**config.mk**
```make
export PLATFORM = asap7
export DESIGN_NAME = alu_request_arbiter
export DESIGN_NICKNAME = d
export VERILOG_FILES = /design/src/rtl/alu_request_arbiter.sv
export SDC_FILE = /design/constraint.sdc
export NUM_CORES = 1
export LEC_CHECK = 0
export BUFFER_PORTS_ARGS = -buffer_cell BUFx2_ASAP7_75t_R
export CELL_PAD_IN_SITES_DETAIL_PLACEMENT = 1
export CELL_PAD_IN_SITES_GLOBAL_PLACEMENT = 1
export CORE_MARGIN = 1
export CORE_UTILIZATION = 43
export CORNER = WC
export DETAILED_ROUTE_END_ITERATION = 12
export PLACE_DENSITY_LB_ADDON = 0.1
export RECOVER_POWER = 50
export SLEW_MARGIN = 40
export SYNTH_ARGS = -nofsm -noshare
export SYNTH_HDL_FRONTEND = slang
export SYNTH_SLANG_ARGS = --single-unit
```
**constraint.sdc**
```tcl
# times in ps, capacitances in fF
create_clock -name clk -period 920 [get_ports clk]
set_input_delay 184 -clock clk [delete_from_list [all_inputs] [get_ports clk]]
set_output_delay 184 -clock clk [all_outputs]
set_load 3 [all_outputs]
```
**src/rtl/alu_request_arbiter.sv**
```systemverilog
// Round-robin arbiter that shares one handshake ALU among NUM_REQ requesters,
// returning each result on a backpressured response channel with a no-answer watchdog.
module alu_request_arbiter #(
  parameter  int NUM_REQ = 4,
  parameter  int TIMEOUT = 15,
  localparam int IDX_W   = $clog2(NUM_REQ)
) (
  input  logic                 clk,
  input  logic                 rst_n,
  input  logic [NUM_REQ-1:0]   req_valid,
  output logic [NUM_REQ-1:0]   req_ready,
  input  logic [4*NUM_REQ-1:0] req_a,
  input  logic [4*NUM_REQ-1:0] req_b,
  input  logic [3*NUM_REQ-1:0] req_op,
  output logic [NUM_REQ-1:0]   resp_valid,
  input  logic [NUM_REQ-1:0]   resp_ready,
  output logic [7:0]           resp_result,
  output logic                 resp_err,
  output logic                 alu_in_valid,
  input  logic                 alu_in_ready,
  output logic [3:0]           alu_a,
  output logic [3:0]           alu_b,
  output logic [2:0]           alu_op,
  input  logic                 alu_out_valid,
  input  logic [7:0]           alu_result,
  output logic [IDX_W-1:0]     grant_id,
  output logic                 busy
);

  typedef enum logic [1:0] {
    S_IDLE  = 2'd0,
    S_ISSUE = 2'd1,
    S_WAIT  = 2'd2,
    S_RESP  = 2'd3
  } state_e;

  localparam logic [7:0]       TIMER_LAST = 8'(TIMEOUT - 1);
  localparam logic [IDX_W-1:0] LAST_IDX   = IDX_W'(NUM_REQ - 1);
  localparam logic [NUM_REQ-1:0] ONE_HOT0 = {{(NUM_REQ-1){1'b0}}, 1'b1};

  state_e             state_q, state_d;
  logic [IDX_W-1:0]   rr_ptr_q, rr_ptr_d;
  logic [IDX_W-1:0]   owner_q, owner_d;
  logic [7:0]         timer_q, timer_d;
  logic [3:0]         a_q, a_d;
  logic [3:0]         b_q, b_d;
  logic [2:0]         op_q, op_d;
  logic [7:0]         result_q, result_d;
  logic               err_q, err_d;

  logic               found_s;
  logic [IDX_W-1:0]   win_s;
  logic [IDX_W-1:0]   cand_s;
  logic [NUM_REQ-1:0] req_ready_s;
  logic [NUM_REQ-1:0] resp_valid_s;

  // Round-robin scan from rr_ptr; walking downward lets the closest valid requester overwrite the rest.
  always_comb begin
    found_s = 1'b0;
    win_s   = '0;
    cand_s  = '0;
    for (int k = NUM_REQ - 1; k >= 0; k--) begin
      cand_s  = IDX_W'((int'(rr_ptr_q) + k) % NUM_REQ);
      win_s   = req_valid[cand_s] ? cand_s : win_s;
      found_s = found_s | req_valid[cand_s];
    end
  end

  // Next-state, operand capture, watchdog and accept pulse.
  always_comb begin
    state_d     = state_q;
    rr_ptr_d    = rr_ptr_q;
    owner_d     = owner_q;
    timer_d     = timer_q;
    a_d         = a_q;
    b_d         = b_q;
    op_d        = op_q;
    result_d    = result_q;
    err_d       = err_q;
    req_ready_s = '0;
    case (state_q)
      S_IDLE: begin
        if (found_s) begin
          req_ready_s = ONE_HOT0 << win_s;
          owner_d     = win_s;
          a_d         = req_a[4*int'(win_s) +: 4];
          b_d         = req_b[4*int'(win_s) +: 4];
          op_d        = req_op[3*int'(win_s) +: 3];
          state_d     = S_ISSUE;
        end else begin
          state_d     = S_IDLE;
        end
      end
      S_ISSUE: begin
        if (alu_in_ready) begin
          timer_d = 8'd0;
          state_d = S_WAIT;
        end else begin
          state_d = S_ISSUE;
        end
      end
      S_WAIT: begin
        // A pulse arriving on the last allowed cycle still counts as a real answer.
        if (alu_out_valid) begin
          result_d = alu_result;
          err_d    = 1'b0;
          state_d  = S_RESP;
        end else if (timer_q == TIMER_LAST) begin
          result_d = 8'h00;
          err_d    = 1'b1;
          state_d  = S_RESP;
        end else begin
          timer_d  = timer_q + 8'd1;
        end
      end
      S_RESP: begin
        if (resp_ready[owner_q]) begin
          state_d  = S_IDLE;
          rr_ptr_d = (owner_q == LAST_IDX) ? '0 : owner_q + IDX_W'(1);
        end else begin
          state_d  = S_RESP;
        end
      end
      default: begin
        state_d = S_IDLE;
      end
    endcase
  end

  // State and datapath registers.
  always_ff @(posedge clk or negedge rst_n) begin
    if (!rst_n) begin
      state_q  <= S_IDLE;
      rr_ptr_q <= '0;
      owner_q  <= '0;
      timer_q  <= 8'd0;
      a_q      <= 4'd0;
      b_q      <= 4'd0;
      op_q     <= 3'd0;
      result_q <= 8'h00;
      err_q    <= 1'b0;
    end else begin
      state_q  <= state_d;
      rr_ptr_q <= rr_ptr_d;
      owner_q  <= owner_d;
      timer_q  <= timer_d;
      a_q      <= a_d;
      b_q      <= b_d;
      op_q     <= op_d;
      result_q <= result_d;
      err_q    <= err_d;
    end
  end

  // Response strobe decoded from state and owner.
  always_comb begin
    if (state_q == S_RESP) begin
      resp_valid_s = ONE_HOT0 << owner_q;
    end else begin
      resp_valid_s = '0;
    end
  end

  // Accept pulse is combinational, so it is held low while reset is asserted.
  assign req_ready    = rst_n ? req_ready_s : '0;
  assign resp_valid   = resp_valid_s;
  assign resp_result  = result_q;
  assign resp_err     = err_q;
  assign alu_in_valid = (state_q == S_ISSUE);
  assign alu_a        = a_q;
  assign alu_b        = b_q;
  assign alu_op       = op_q;
  assign grant_id     = owner_q;
  assign busy         = (state_q != S_IDLE);

endmodule

```
== After elaboration in Yosys (flattened, before gate mapping) ==
Cells that the tools add are included.

* Memories: 0
* Register bits: 34
* Memory bits (read-only): 0
* Bits of input ports: 64
* Output and inout port bits: 32
* Latch bits: 0
* Logic and storage cells: 78
* RAM bits: 0

* Order comparisons: 5
* Add/subtract/negate cells: 5
* Multiplexer cells: 33
* Reduce and logical (&&, ||, !) cells: 8
* Shift operators: 5
* Divide/modulo/power cells: 0
* Multiply operators: 1
* Bitwise operators: 3
* Eq/ne operators: 9

{| class="wikitable"
|+ Operators with widths
! kind !! number
|-
| 8-bit two-way mux || 5
|-
| 16-bit by 5-bit variable part select with 4-bit output || 2
|-
| 2-bit two-way mux || 9
|-
| 4-bit two-way mux || 4
|-
| 8-bit case mux with 2 select lines || 1
|-
| 2-bit by 3-bit < comparator with 1-bit output (second input constant) || 5
|-
| 12-bit by 5-bit variable part select with 3-bit output || 1
|-
| 1-bit binary-select mux with 2-bit select || 5
|-
| 8-bit by 1-bit adder with 8-bit output (second input constant) || 1
|-
| 8-bit by 4-bit == test with 1-bit output (second input constant) || 1
|-
| 1-bit two-way mux || 8
|-
| 2-bit case mux with 4 select lines || 1
|-
| 1-bit by 2-bit << shifter with 4-bit output (first input constant) || 2
|-
| 2-bit == test (second input constant) || 3
|-
| 2-bit AND reduction || 3
|-
| 2-bit nonzero test || 3
|-
| 2-bit by 1-bit adder with 2-bit output (second input constant) || 2
|-
| 2-bit adder (second input constant) || 2
|-
| 2-bit by 2-bit multiplier with 4-bit output (first input constant) || 1
|-
| 2-bit != test (second input constant) || 2
|-
| 4-bit AND reduction || 1
|-
| 3-bit != test (second input constant) || 1
|-
| 1-bit bitwise OR || 3
|-
| 2-bit by 1-bit == test with 1-bit output (second input constant) || 1
|-
| other kinds (2) || 2
|}

== Longest topological paths before layout ==
Gate-level depths: netlist (run 1).

* Depth after elaboration: 11
* Depth in mapped cells: 8
* Gate-level depth less buffers: 5

== Worst setup path after synthesis (run 1) ==
No wires, ideal clock.

* Path kind: input port to output port
* Start point: input req_valid[0]
* End point: output req_ready[0]
* Path slack: 313.7 ps
* Path buffers: 3
* Stages: 6
* Data arrival time: 422.3 ps
* Cell sequence: BUFx6f AO22x1 BUFx3 OA21x2 BUFx3 AND4x1

* Word-level cells in the longest chain between the ends: 10
* Elaborated cells on any way between the ends: 19

{| class="wikitable"
|+ RTL lines
! what !! RTL line !! RTL
|-
| start: declaration || 10 || <nowiki>input logic [NUM_REQ-1:0] req_valid,</nowiki>
|-
| 1-bit binary-select mux with 2-bit select || 64, 65 ||
|-
| 1-bit two-way mux (not written as such) || 64, 65 ||
|-
| 2-bit two-way mux (4 in a row) || 64 || <nowiki>win_s = req_valid[cand_s] ? cand_s : win_s;</nowiki>
|-
| 1-bit by 2-bit << shifter with 4-bit output || 84 || <nowiki>req_ready_s = ONE_HOT0 << win_s;</nowiki>
|-
| 4-bit two-way mux * || 83 || <nowiki>if (found_s) begin</nowiki>
|-
| 4-bit two-way mux * || 81 || <nowiki>case (state_q)</nowiki>
|-
| 4-bit two-way mux * || 165 || <nowiki>assign req_ready = rst_n ? req_ready_s : '0;</nowiki>
|-
| end: declaration || 11 || <nowiki>output logic [NUM_REQ-1:0] req_ready,</nowiki>
|}

Mark *: on every way between the ends. The rest lies on a longest branch, timed or not. The select of a mux whose other input is x is not followed.

== Final worst setup path (run 1) ==
* Start point: input req_valid[1]
* End point: output req_ready[2]

The elaborated chain is that of the path after synthesis.

==> results.sh, run 1 <==
export IMPL_status="finished, final reports clean"
export IMPL_detailedPlacementHpwl_um=678
export IMPL_starting_density=0.442
export IMPL_cts_max_level=2
export IMPL_finClkSkew_ps=8.67
export IMPL_cts_made_buffers=5
export IMPL_drt_antenna_violating_nets=0
export IMPL_clockBufferDepth=2
export IMPL_post_route_clock_period_utilization=0.737
export IMPL_place_congestion=0.505
export IMPL_grt_start_max_net_pins=35
export IMPL_timing_hold_violations_final=0
export IMPL_async_flop_share=1.00
export IMPL_cts_root_buf="BUFx2_ASAP7_75t_R"
export IMPL_ctsHoldBuffers=0
export IMPL_route_detailed_drc=0
export IMPL_wl_per_cell_um=1.96
export IMPL_critPathArrivalTime_ps=494
export IMPL_fp_dieArea_um2=123
export IMPL_critical_path_reg2reg_startpoint="state_q[0]"
export IMPL_post_layout_total_power_mw=0.217
export IMPL_finalInstanceArea_um2=43.6
export IMPL_route_final_wire_length_um=859
export IMPL_grt_overflow=0
export IMPL_worst_skew_pair_late_latency_ps=77
export IMPL_num_antenna_cells=0
export IMPL_clkSlewWorstSetupHoldPaths_ps=47
export IMPL_holdCritStartpoint="resp_err"
export IMPL_endpoint_kind="output pin"
export IMPL_core_area_um2=80.8
export IMPL_initialDrtViolationCount=95
export IMPL_mostFrequentLayoutCell="BUFx2_ASAP7_75t_R"
export IMPL_port_buffers=95
export IMPL_drt_pass1_iterations=5
export IMPL_post_route_min_period_ps=678
export IMPL_numClockSinks=34
export IMPL_timing_setup_critical_path_class="in2out"
export IMPL_die_height_um=11.1
export IMPL_timing_final_setup_violations=0
export IMPL_relSlewSlack=0.280
export IMPL_rsz0062_at_grt="false"
export IMPL_postSynth_topFlopCell="DFFASRHQNx1_ASAP7_75t_R"
export IMPL_cts_setup_buffers=0
export IMPL_global_route_usage_m3=0.171
export IMPL_syn_area_um2=35.7
export IMPL_io_pins=96
export IMPL_nFillCells=623
export IMPL_global_route_peak_usage_layer="M2"
export IMPL_synth_yosys_seq_area_share=0.361
export IMPL_worst_endpoint_required_ps=736
export IMPL_post_cts_resize_count=0
export IMPL_num_rows=33
export IMPL_timing_hold_worst_class="reg2reg"
export IMPL_synthToLayoutAreaGrowth_pct=22.1
export IMPL_critical_path_startpoint="req_valid[1]"
export IMPL_worst_path_max_fanout=25
export IMPL_max_slew_worst_pin_slew_ps=231
export IMPL_p_per_area_mw_per_mm2=4990
export IMPL_setup_tns_ps=0
export IMPL_grt_total_usage=0.0848
export IMPL_timing_max_cap_violations=0
export IMPL_gr_usage_m4=0.0299
export IMPL_leakagePower_nw=413
export IMPL_floorplan_die_width_um=11.1
export IMPL_dpl_instance_area_um2=42.8
export IMPL_most_common_layout_cells="BUFx2_ASAP7_75t_R (104), OA211x2_ASAP7_75t_R (43), DFFASRHQNx1_ASAP7_75t_R (34), TIEHIx1_ASAP7_75t_R (34), INVx1_ASAP7_75t_R (32)"
export IMPL_tritoncts="done"
export IMPL_synthCells=268
export IMPL_final_nets=435
export IMPL_finalMaxSlewViolations=0
export IMPL_max_freq_ghz=1.48
export IMPL_synth_yosys_warnings=1
export IMPL_yosys_register_bits=34
export IMPL_grt_pass1_wl_mm=1.36
export IMPL_vias_per_cell=6.83
export IMPL_ir_worst_vdd_mv=1.11
export IMPL_vias=2990
export IMPL_first_global_vias=2890
export IMPL_share_of_layout_cells_above_drive_strength_1=0.484
export IMPL_ys_types=34
export IMPL_m2_usage=0.182
export IMPL_start_kind="input pin"
export IMPL_syn_avg_cell_area_um2=0.133
per-stage QoR:
step,setup slack (ps),hold WS [ps],utilization,instances
final,242,87.7,0.539,438
after global routing,230,92.5,0.539,438
after CTS,243,88.5,0.539,438
after detailed placement,242,88.7,0.529,430
after global placement,249,88.7,0.529,430
after floorplan,314,84.3,-,301
routing by layer:
| layer | wire length (um) | vias up | part of all wire |
|---|---|---|---|
| M7 | 0 | - | 0 |
| M6 | 0 | 0 | 0 |
| M2 | 321 | 1623 | 0.37 |
| M3 | 414 | 181 | 0.48 |
| M5 | 49 | 0 | 0.057 |
| M4 | 74 | 56 | 0.086 |
| M1 | - | 1130 | - |
critical path: stages:
cell and delay (ps):
BUFx2_ASAP7_75t_R 38, OR2x6_ASAP7_75t_R 60, NAND2x2_ASAP7_75t_R 39, OA21x2_ASAP7_75t_R 74, AND4x1_ASAP7_75t_R 57, BUFx2_ASAP7_75t_R 38
layout make-up:
class                      instances  area [um2]  share of cell area
multi-input combinational        164        17.8               0.408
tie                               34        1.49              0.0341
clock buffer                       8       0.816              0.0187
inverter                          34        1.53              0.0351
tap                               66        1.92              0.0442
sequential                        34        12.9               0.296
timing repair buffer              98        7.14               0.164
synth_stat cells, types with 3 or more instances:
master / number / area (um2)
BUFx2_ASAP7_75t_R: 18 / 1.31
INVx1_ASAP7_75t_R: 31 / 1.36
DFFASRHQNx1_ASAP7_75t_R: 34 / 12.9
AO32x1_ASAP7_75t_R: 8 / 0.933
OAI21x1_ASAP7_75t_R: 5 / 0.583
NOR2x1_ASAP7_75t_R: 4 / 0.350
BUFx6f_ASAP7_75t_R: 11 / 1.60
OR3x1_ASAP7_75t_R: 3 / 0.262
OR2x2_ASAP7_75t_R: 4 / 0.350
AND2x2_ASAP7_75t_R: 6 / 0.525
AND4x1_ASAP7_75t_R: 6 / 0.612
AO21x1_ASAP7_75t_R: 19 / 1.66
BUFx3_ASAP7_75t_R: 6 / 0.525
AOI21x1_ASAP7_75t_R: 4 / 0.467
OA211x2_ASAP7_75t_R: 43 / 5.02
NAND2x1_ASAP7_75t_R: 17 / 1.49
OR4x1_ASAP7_75t_R: 12 / 1.22
AND3x1_ASAP7_75t_R: 8 / 0.700
OA21x2_ASAP7_75t_R: 8 / 0.816
final timing paths:
kind / depth (start not counted) / slack [ps] / to
max: 6 / 242 / req_ready[2]
min: 1 / 88 / resp_err
max reg2reg: 5 / 437 / timer_q[7]
min reg2reg: 1 / 88 / resp_err
max in group asynchronous: 2 / 678 / resp_result[6]
min in group asynchronous: 2 / 181 / alu_b[3]
registers in the layout (all words and copies together) (netlist names):
register / cells
alu_a: 4
alu_b: 4
alu_op: 3
grant_id: 2
resp_err: 1
resp_result: 8
rr_ptr_q: 2
state_q: 2
timer_q: 8
report_power, final:
part           total, mW  internal, mW  switching [mW]
logic              0.124        0.0610          0.0625
clock network     0.0232        0.0116          0.0116
registers         0.0704        0.0545          0.0158
total              0.217         0.127          0.0899
logic make-up (layout without fill, tap and decap cells):
kind of cell | Yosys count | after routing | share of synthesized area
compound gates | 95 | 95 | 0.304
buf+inv | 69 | 140 | 0.140
simple gates | 67 | 67 | 0.185
flops | 34 | 34 | 0.361
xor+xnor | 2 | 2 | 0.00899
other cells | 1 | 34 | 0.00123
Note: power is estimated with default switching activity, not from simulation.
==> run 2: changes to the inputs <==
Settings changed: CORE_UTILIZATION 43 to 40.
Clock period 920 ps to 660 ps, I/O delays scaled along.
==> run 2 against run 1 <==
Compared with the run above:
- final cell count is 0.68% higher
- hold slack got worse by 6.0 ps
- first-iteration DRC count rose by 22%
- routed wire length rose by 0.58%
- flip-flop and latch count unchanged
- register-to-register slack lost 240 ps
- setup slack got worse by 190 ps
- combinational power rose by 42%
- largest cell class unchanged
- largest power group unchanged
- highest routed layer unchanged
==> results.sh, run 2 (same netlist as run 1, synthesis figures left out) <==
export IMPL_clockBufferDepth=2
export IMPL_worst_endpoint_required_ps=528
export IMPL_finalInstanceArea_um2=43.7
export IMPL_drt_pass1_iterations=4
export IMPL_cts_setup_buffers=0
export IMPL_route_final_wire_length_um=864
export IMPL_wl_per_cell_um=1.96
export IMPL_setup_tns_ps=0
export IMPL_final_nets=436
export IMPL_finClkSkew_ps=7.70
export IMPL_timing_hold_violations_final=0
export IMPL_pwr_share_clk=0.105
export IMPL_power_report_internal_total_mw=0.178
export IMPL_worst_skew_pair_late_latency_ps=76
export IMPL_grt_start_max_net_pins=35
export IMPL_mostFrequentLayoutCell="BUFx2_ASAP7_75t_R"
export IMPL_numClockSinks=34
export IMPL_initialDrtViolationCount=116
export IMPL_relSlewSlack=0.290
export IMPL_r2r_end="alu_a[1]"
export IMPL_tritoncts="done"
export IMPL_p_per_area_mw_per_mm2=6960
export IMPL_dpl_instance_area_um2=42.9
export IMPL_floorplan_die_width_um=11.4
export IMPL_critical_path_startpoint="rr_ptr_q[0]"
export IMPL_share_comb_of_total_power=0.580
export IMPL_core_area_um2=86.3
export IMPL_cts_root_buf="BUFx2_ASAP7_75t_R"
export IMPL_num_rows=34
export IMPL_finalMaxSlewViolations=0
export IMPL_p_sw_mw=0.126
export IMPL_grt_total_usage=0.0809
export IMPL_ir_worst_vdd_mv=1.57
export IMPL_starting_density=0.414
export IMPL_post_route_clock_period_utilization=0.922
export IMPL_status="finished, final reports clean"
export IMPL_num_antenna_cells=0
export IMPL_worst_r2r_cell_count=6
export IMPL_ctsHoldBuffers=0
export IMPL_post_cts_resize_count=0
export IMPL_max_freq_ghz=1.64
export IMPL_route_detailed_drc=0
export IMPL_crit_end="req_ready[2]"
export IMPL_io_pins=96
export IMPL_worst_path_max_fanout=15
export IMPL_max_slew_worst_pin_slew_ps=227
export IMPL_p_seq_frac=0.315
export IMPL_vias_per_cell=6.60
export IMPL_place_congestion=0.512
export IMPL_setup_ws_ps=51.3
export IMPL_leakagePower_nw=414
export IMPL_rsz0062_at_grt="false"
export IMPL_grt_pass1_wl_mm=1.39
export IMPL_dp_worst_setup_slack_ps=84.9
export IMPL_critPathArrivalTime_ps=477
export IMPL_clkSlewWorstSetupHoldPaths_ps=49
export IMPL_critical_path_reg2reg_startpoint="rr_ptr_q[1]"
export IMPL_detailedPlacementHpwl_um=675
export IMPL_port_buffers=95
export IMPL_drt_antenna_violating_nets=0
export IMPL_endpoint_kind="output pin"
export IMPL_start_kind="register"
export IMPL_cts_max_level=2
export IMPL_cts_made_buffers=5
export IMPL_power_switching_share=0.414
export IMPL_post_route_min_period_ps=609
export IMPL_timing_hold_worst_class="in2reg"
export IMPL_die_height_um=11.4
export IMPL_fp_dieArea_um2=131
export IMPL_synthToLayoutAreaGrowth_pct=22.5
export IMPL_timing_final_setup_violations=0
export IMPL_nFillCells=639
export IMPL_grt_overflow=0
export IMPL_first_global_vias=2859
export IMPL_share_of_layout_cells_above_drive_strength_1=0.488
export IMPL_vias=2912
export IMPL_most_common_layout_cells="BUFx2_ASAP7_75t_R (105), OA211x2_ASAP7_75t_R (43), DFFASRHQNx1_ASAP7_75t_R (34), TIEHIx1_ASAP7_75t_R (34), INVx1_ASAP7_75t_R (31)"
export IMPL_timing_setup_critical_path_class="reg2out"
export IMPL_timing_max_cap_violations=0
export IMPL_rrSetupSlack_ps=192
export IMPL_utilization=0.507
## run 2: metal layers
| layer | vias to the layer above | global-route usage | wire length, um |
|---|---|---|---|
| M4 | 56 | 0.0328 | 70 |
| M7 | - | 0 | 0 |
| M2 | 1566 | 0.174 | 332 |
| M3 | 157 | 0.156 | 408 |
| M1 | 1133 | - | - |
| M5 | 0 | 0.0342 | 54 |
| M6 | 0 | 0 | 0 |
## run 2: worst min path at each step
stage	depth (start not counted)	end	slack (ps)	from
3_3_place_gp	1	resp_err	89	resp_err
5_1_grt	2	resp_result[4]	76	alu_result[4]
4_1_cts	2	resp_result[2]	78	alu_result[2]
3_5_place_dp	1	resp_err	89	resp_err
2_1_floorplan	1	resp_err	84	resp_err
6_report	2	resp_result[2]	82	alu_result[2]
## run 2: per-stage QoR
stage               hold WS (ps)  std cells  power (mW)
floorplan                   84.3        301       0.268
global placement            88.8        433       0.273
finish                      81.7        441       0.304
detailed placement          89.0        433       0.275
CTS                         78.1        441       0.307
global route                75.8        441       0.318
## run 2: critical path, stage by stage, from the launching register on
cell and delay, ps:
DFFASRHQNx1_ASAP7_75t_R 132, AO22x1_ASAP7_75t_R 86, OA21x2_ASAP7_75t_R 86, AND4x1_ASAP7_75t_R 57, BUFx2_ASAP7_75t_R 37
## run 2: power groups by stage
stage | clock [mW] | combinational, mW | sequential [mW]
2_1_floorplan | 0 | 0.178 | 0.0901
3_3_place_gp | 0 | 0.176 | 0.0973
3_5_place_dp | 0 | 0.177 | 0.0972
4_1_cts | 0.0329 | 0.178 | 0.0959
5_1_grt | 0.0340 | 0.186 | 0.0975
6_report | 0.0321 | 0.176 | 0.0957
## run 2: cell type report
type	instances	area (um2)	area share
clock buffers	8	0.816	0.0187
well taps	68	1.98	0.0454
flip-flops and latches	34	12.9	0.295
tie cells	34	1.49	0.0340
inverters	34	1.55	0.0354
multi-input cells	164	17.8	0.407
repair buffers	99	7.22	0.165
==> run 3: changes to the inputs <==
Settings changed: BUFFER_PORTS_ARGS -buffer_cell BUFx2_ASAP7_75t_R to -buffer_cell BUFx4_ASAP7_75t_R.
==> run 3 against run 2 <==
Compared with the run above:
- register-to-register slack got worse by 12 ps
- sequential power increased by 0.4%
- global-route usage is 0.35 points higher
- hold slack improved by 2.7 ps
- clock skew decreased by 0.68 ps
- first-iteration DRC count is 34% lower
- total power grew 4.8%
- non-clock buffer count is 1 lower
- setup slack lost 1.8 ps
- design area is 6.1% higher
- highest routed layer unchanged
==> results.sh, run 3 (same netlist as run 1, synthesis figures left out) <==
export IMPL_status="finished, final reports clean"
export IMPL_m2_usage=0.184
export IMPL_global_route_usage_m3=0.166
export IMPL_starting_density=0.414
export IMPL_post_layout_total_power_mw=0.319
export IMPL_ctsHoldBuffers=0
export IMPL_start_kind="register"
export IMPL_floorplan_die_width_um=11.4
export IMPL_cts_setup_buffers=0
export IMPL_detailedPlacementHpwl_um=705
export IMPL_pwr_share_clk=0.102
export IMPL_drt_pass1_iterations=3
export IMPL_post_cts_resize_count=0
export IMPL_max_stage_delay_ps=132
export IMPL_relSlewSlack=0.174
export IMPL_vias=2905
export IMPL_p_sw_mw=0.127
export IMPL_port_buffers=95
export IMPL_core_area_um2=86.3
export IMPL_most_common_layout_cells="BUFx4_ASAP7_75t_R (94), OA211x2_ASAP7_75t_R (43), DFFASRHQNx1_ASAP7_75t_R (34), TIEHIx1_ASAP7_75t_R (34), INVx1_ASAP7_75t_R (32)"
export IMPL_post_route_clock_period_utilization=0.925
export IMPL_finClkSkew_ps=7.03
export IMPL_clkSlewWorstSetupHoldPaths_ps=49
export IMPL_nFillCells=658
export IMPL_cts_made_buffers=5
export IMPL_grt_total_usage=0.0844
export IMPL_num_antenna_cells=0
export IMPL_initialDrtViolationCount=76
export IMPL_final_nets=435
export IMPL_setup_ws_ps=49.4
export IMPL_cts_max_level=2
export IMPL_max_slew_worst_pin_slew_ps=264
export IMPL_share_comb_of_total_power=0.597
export IMPL_finalMaxSlewViolations=0
export IMPL_mostFrequentLayoutCell="BUFx4_ASAP7_75t_R"
export IMPL_max_freq_ghz=1.64
export IMPL_leakagePower_nw=491
export IMPL_route_detailed_drc=0
export IMPL_clockBufferDepth=2
export IMPL_timing_max_cap_violations=0
export IMPL_gr_usage_m4=0.0307
export IMPL_synthToLayoutAreaGrowth_pct=29.9
export IMPL_critPathArrivalTime_ps=479
export IMPL_crit_path_cell_trace="AO22x1 > OA21x2 > AND4x1 > BUFx4"
export IMPL_power_switching_share=0.397
export IMPL_cts_root_buf="BUFx2_ASAP7_75t_R"
export IMPL_tritoncts="done"
export IMPL_post_route_min_period_ps=611
export IMPL_critPathTopFamily="compound AO/OA/AOI/OAI gates"
export IMPL_ir_worst_vdd_mv=1.84
export IMPL_grt_overflow=0
export IMPL_wl_per_cell_um=2.01
export IMPL_endpoint_kind="output pin"
export IMPL_share_of_layout_cells_above_drive_strength_1=0.484
export IMPL_worst_path_max_fanout=15
export IMPL_timing_setup_critical_path_class="reg2out"
export IMPL_timing_final_setup_violations=0
export IMPL_cp_num_buf_inv=1
export IMPL_route_final_wire_length_um=885
export IMPL_dp_worst_setup_slack_ps=79.8
export IMPL_fp_dieArea_um2=131
export IMPL_drt_antenna_violating_nets=0
export IMPL_num_rows=34
export IMPL_grt_pass1_wl_mm=1.45
export IMPL_global_route_peak_usage_layer="M2"
export IMPL_worst_skew_pair_late_latency_ps=76
export IMPL_critical_path_slowest_cell="DFFASRHQNx1_ASAP7_75t_R"
export IMPL_timing_hold_worst_class="in2reg"
export IMPL_p_per_area_mw_per_mm2=6880
export IMPL_grt_start_max_net_pins=39
export IMPL_die_height_um=11.4
export IMPL_worst_endpoint_required_ps=528
export IMPL_p_seq_frac=0.301
export IMPL_numClockSinks=34
export IMPL_vias_per_cell=6.60
export IMPL_first_global_vias=2909
export IMPL_io_pins=96
export IMPL_place_congestion=0.501
export IMPL_rsz0062_at_grt="false"
export IMPL_setup_tns_ps=0
export IMPL_timing_hold_violations_final=0
export IMPL_power_report_internal_total_mw=0.192
-- run 3: worst paths after layout --
| path | from | end | slack (ps) | cells past startpoint |
|---|---|---|---|---|
| max reg2reg | state_q[0] | timer_q[7] | 180 | 5 |
| min reg2reg | resp_err | resp_err | 88 | 1 |
| min in group asynchronous | rst_n | alu_op[1] | 89 | 1 |
| max in group asynchronous | rst_n | rr_ptr_q[1] | 499 | 1 |
| max | rr_ptr_q[0] | req_ready[0] | 49 | 4 |
| min | alu_out_valid | resp_err | 84 | 2 |
-- run 3: routing by layer --
metal  routed length [um]  share of wire
M2                    350           0.40
M5                     47          0.053
M6                      0              0
M7                      0              0
M3                    420           0.47
M4                     67          0.076
-- run 3: layout make-up --
class / instances / area (um2) / share of cell area
tap: 68 / 1.98 / 0.0428
multi-input combinational: 164 / 17.8 / 0.383
tie: 34 / 1.49 / 0.0321
timing repair buffer: 98 / 9.89 / 0.213
sequential: 34 / 12.9 / 0.278
clock buffer: 8 / 0.816 / 0.0176
inverter: 34 / 1.53 / 0.0330
-- run 3: power by group through the flow --
| stage | logic, mW | registers, mW | clock network, mW |
|---|---|---|---|
| after floorplan | 0.178 | 0.0901 | 0 |
| after global placement | 0.190 | 0.0973 | 0 |
| after detailed placement | 0.192 | 0.0978 | 0 |
| after CTS | 0.192 | 0.0963 | 0.0327 |
| after global routing | 0.201 | 0.0980 | 0.0341 |
| final | 0.190 | 0.0961 | 0.0324 |
-- run 3: through the flow --
stage | hold WS [ps] | utilization | instance area (um2) | std cells
2_1_floorplan | 84.3 | - | 37.1 | 301
5_1_grt | 80.3 | 0.538 | 46.4 | 440
4_1_cts | 69.3 | 0.538 | 46.4 | 440
3_3_place_gp | 87.8 | 0.529 | 45.6 | 432
3_5_place_dp | 89.1 | 0.529 | 45.6 | 432
6_report | 84.4 | 0.538 | 46.4 | 440
-- run 3: worst register-to-register path: stages, from the launching register on --
cell and delay, ps:
DFFASRHQNx1_ASAP7_75t_R 154, INVx1_ASAP7_75t_R 72, OR3x1_ASAP7_75t_R 82, OR4x1_ASAP7_75t_R 68, XOR2x2_ASAP7_75t_R 52, AND2x2_ASAP7_75t_R 28
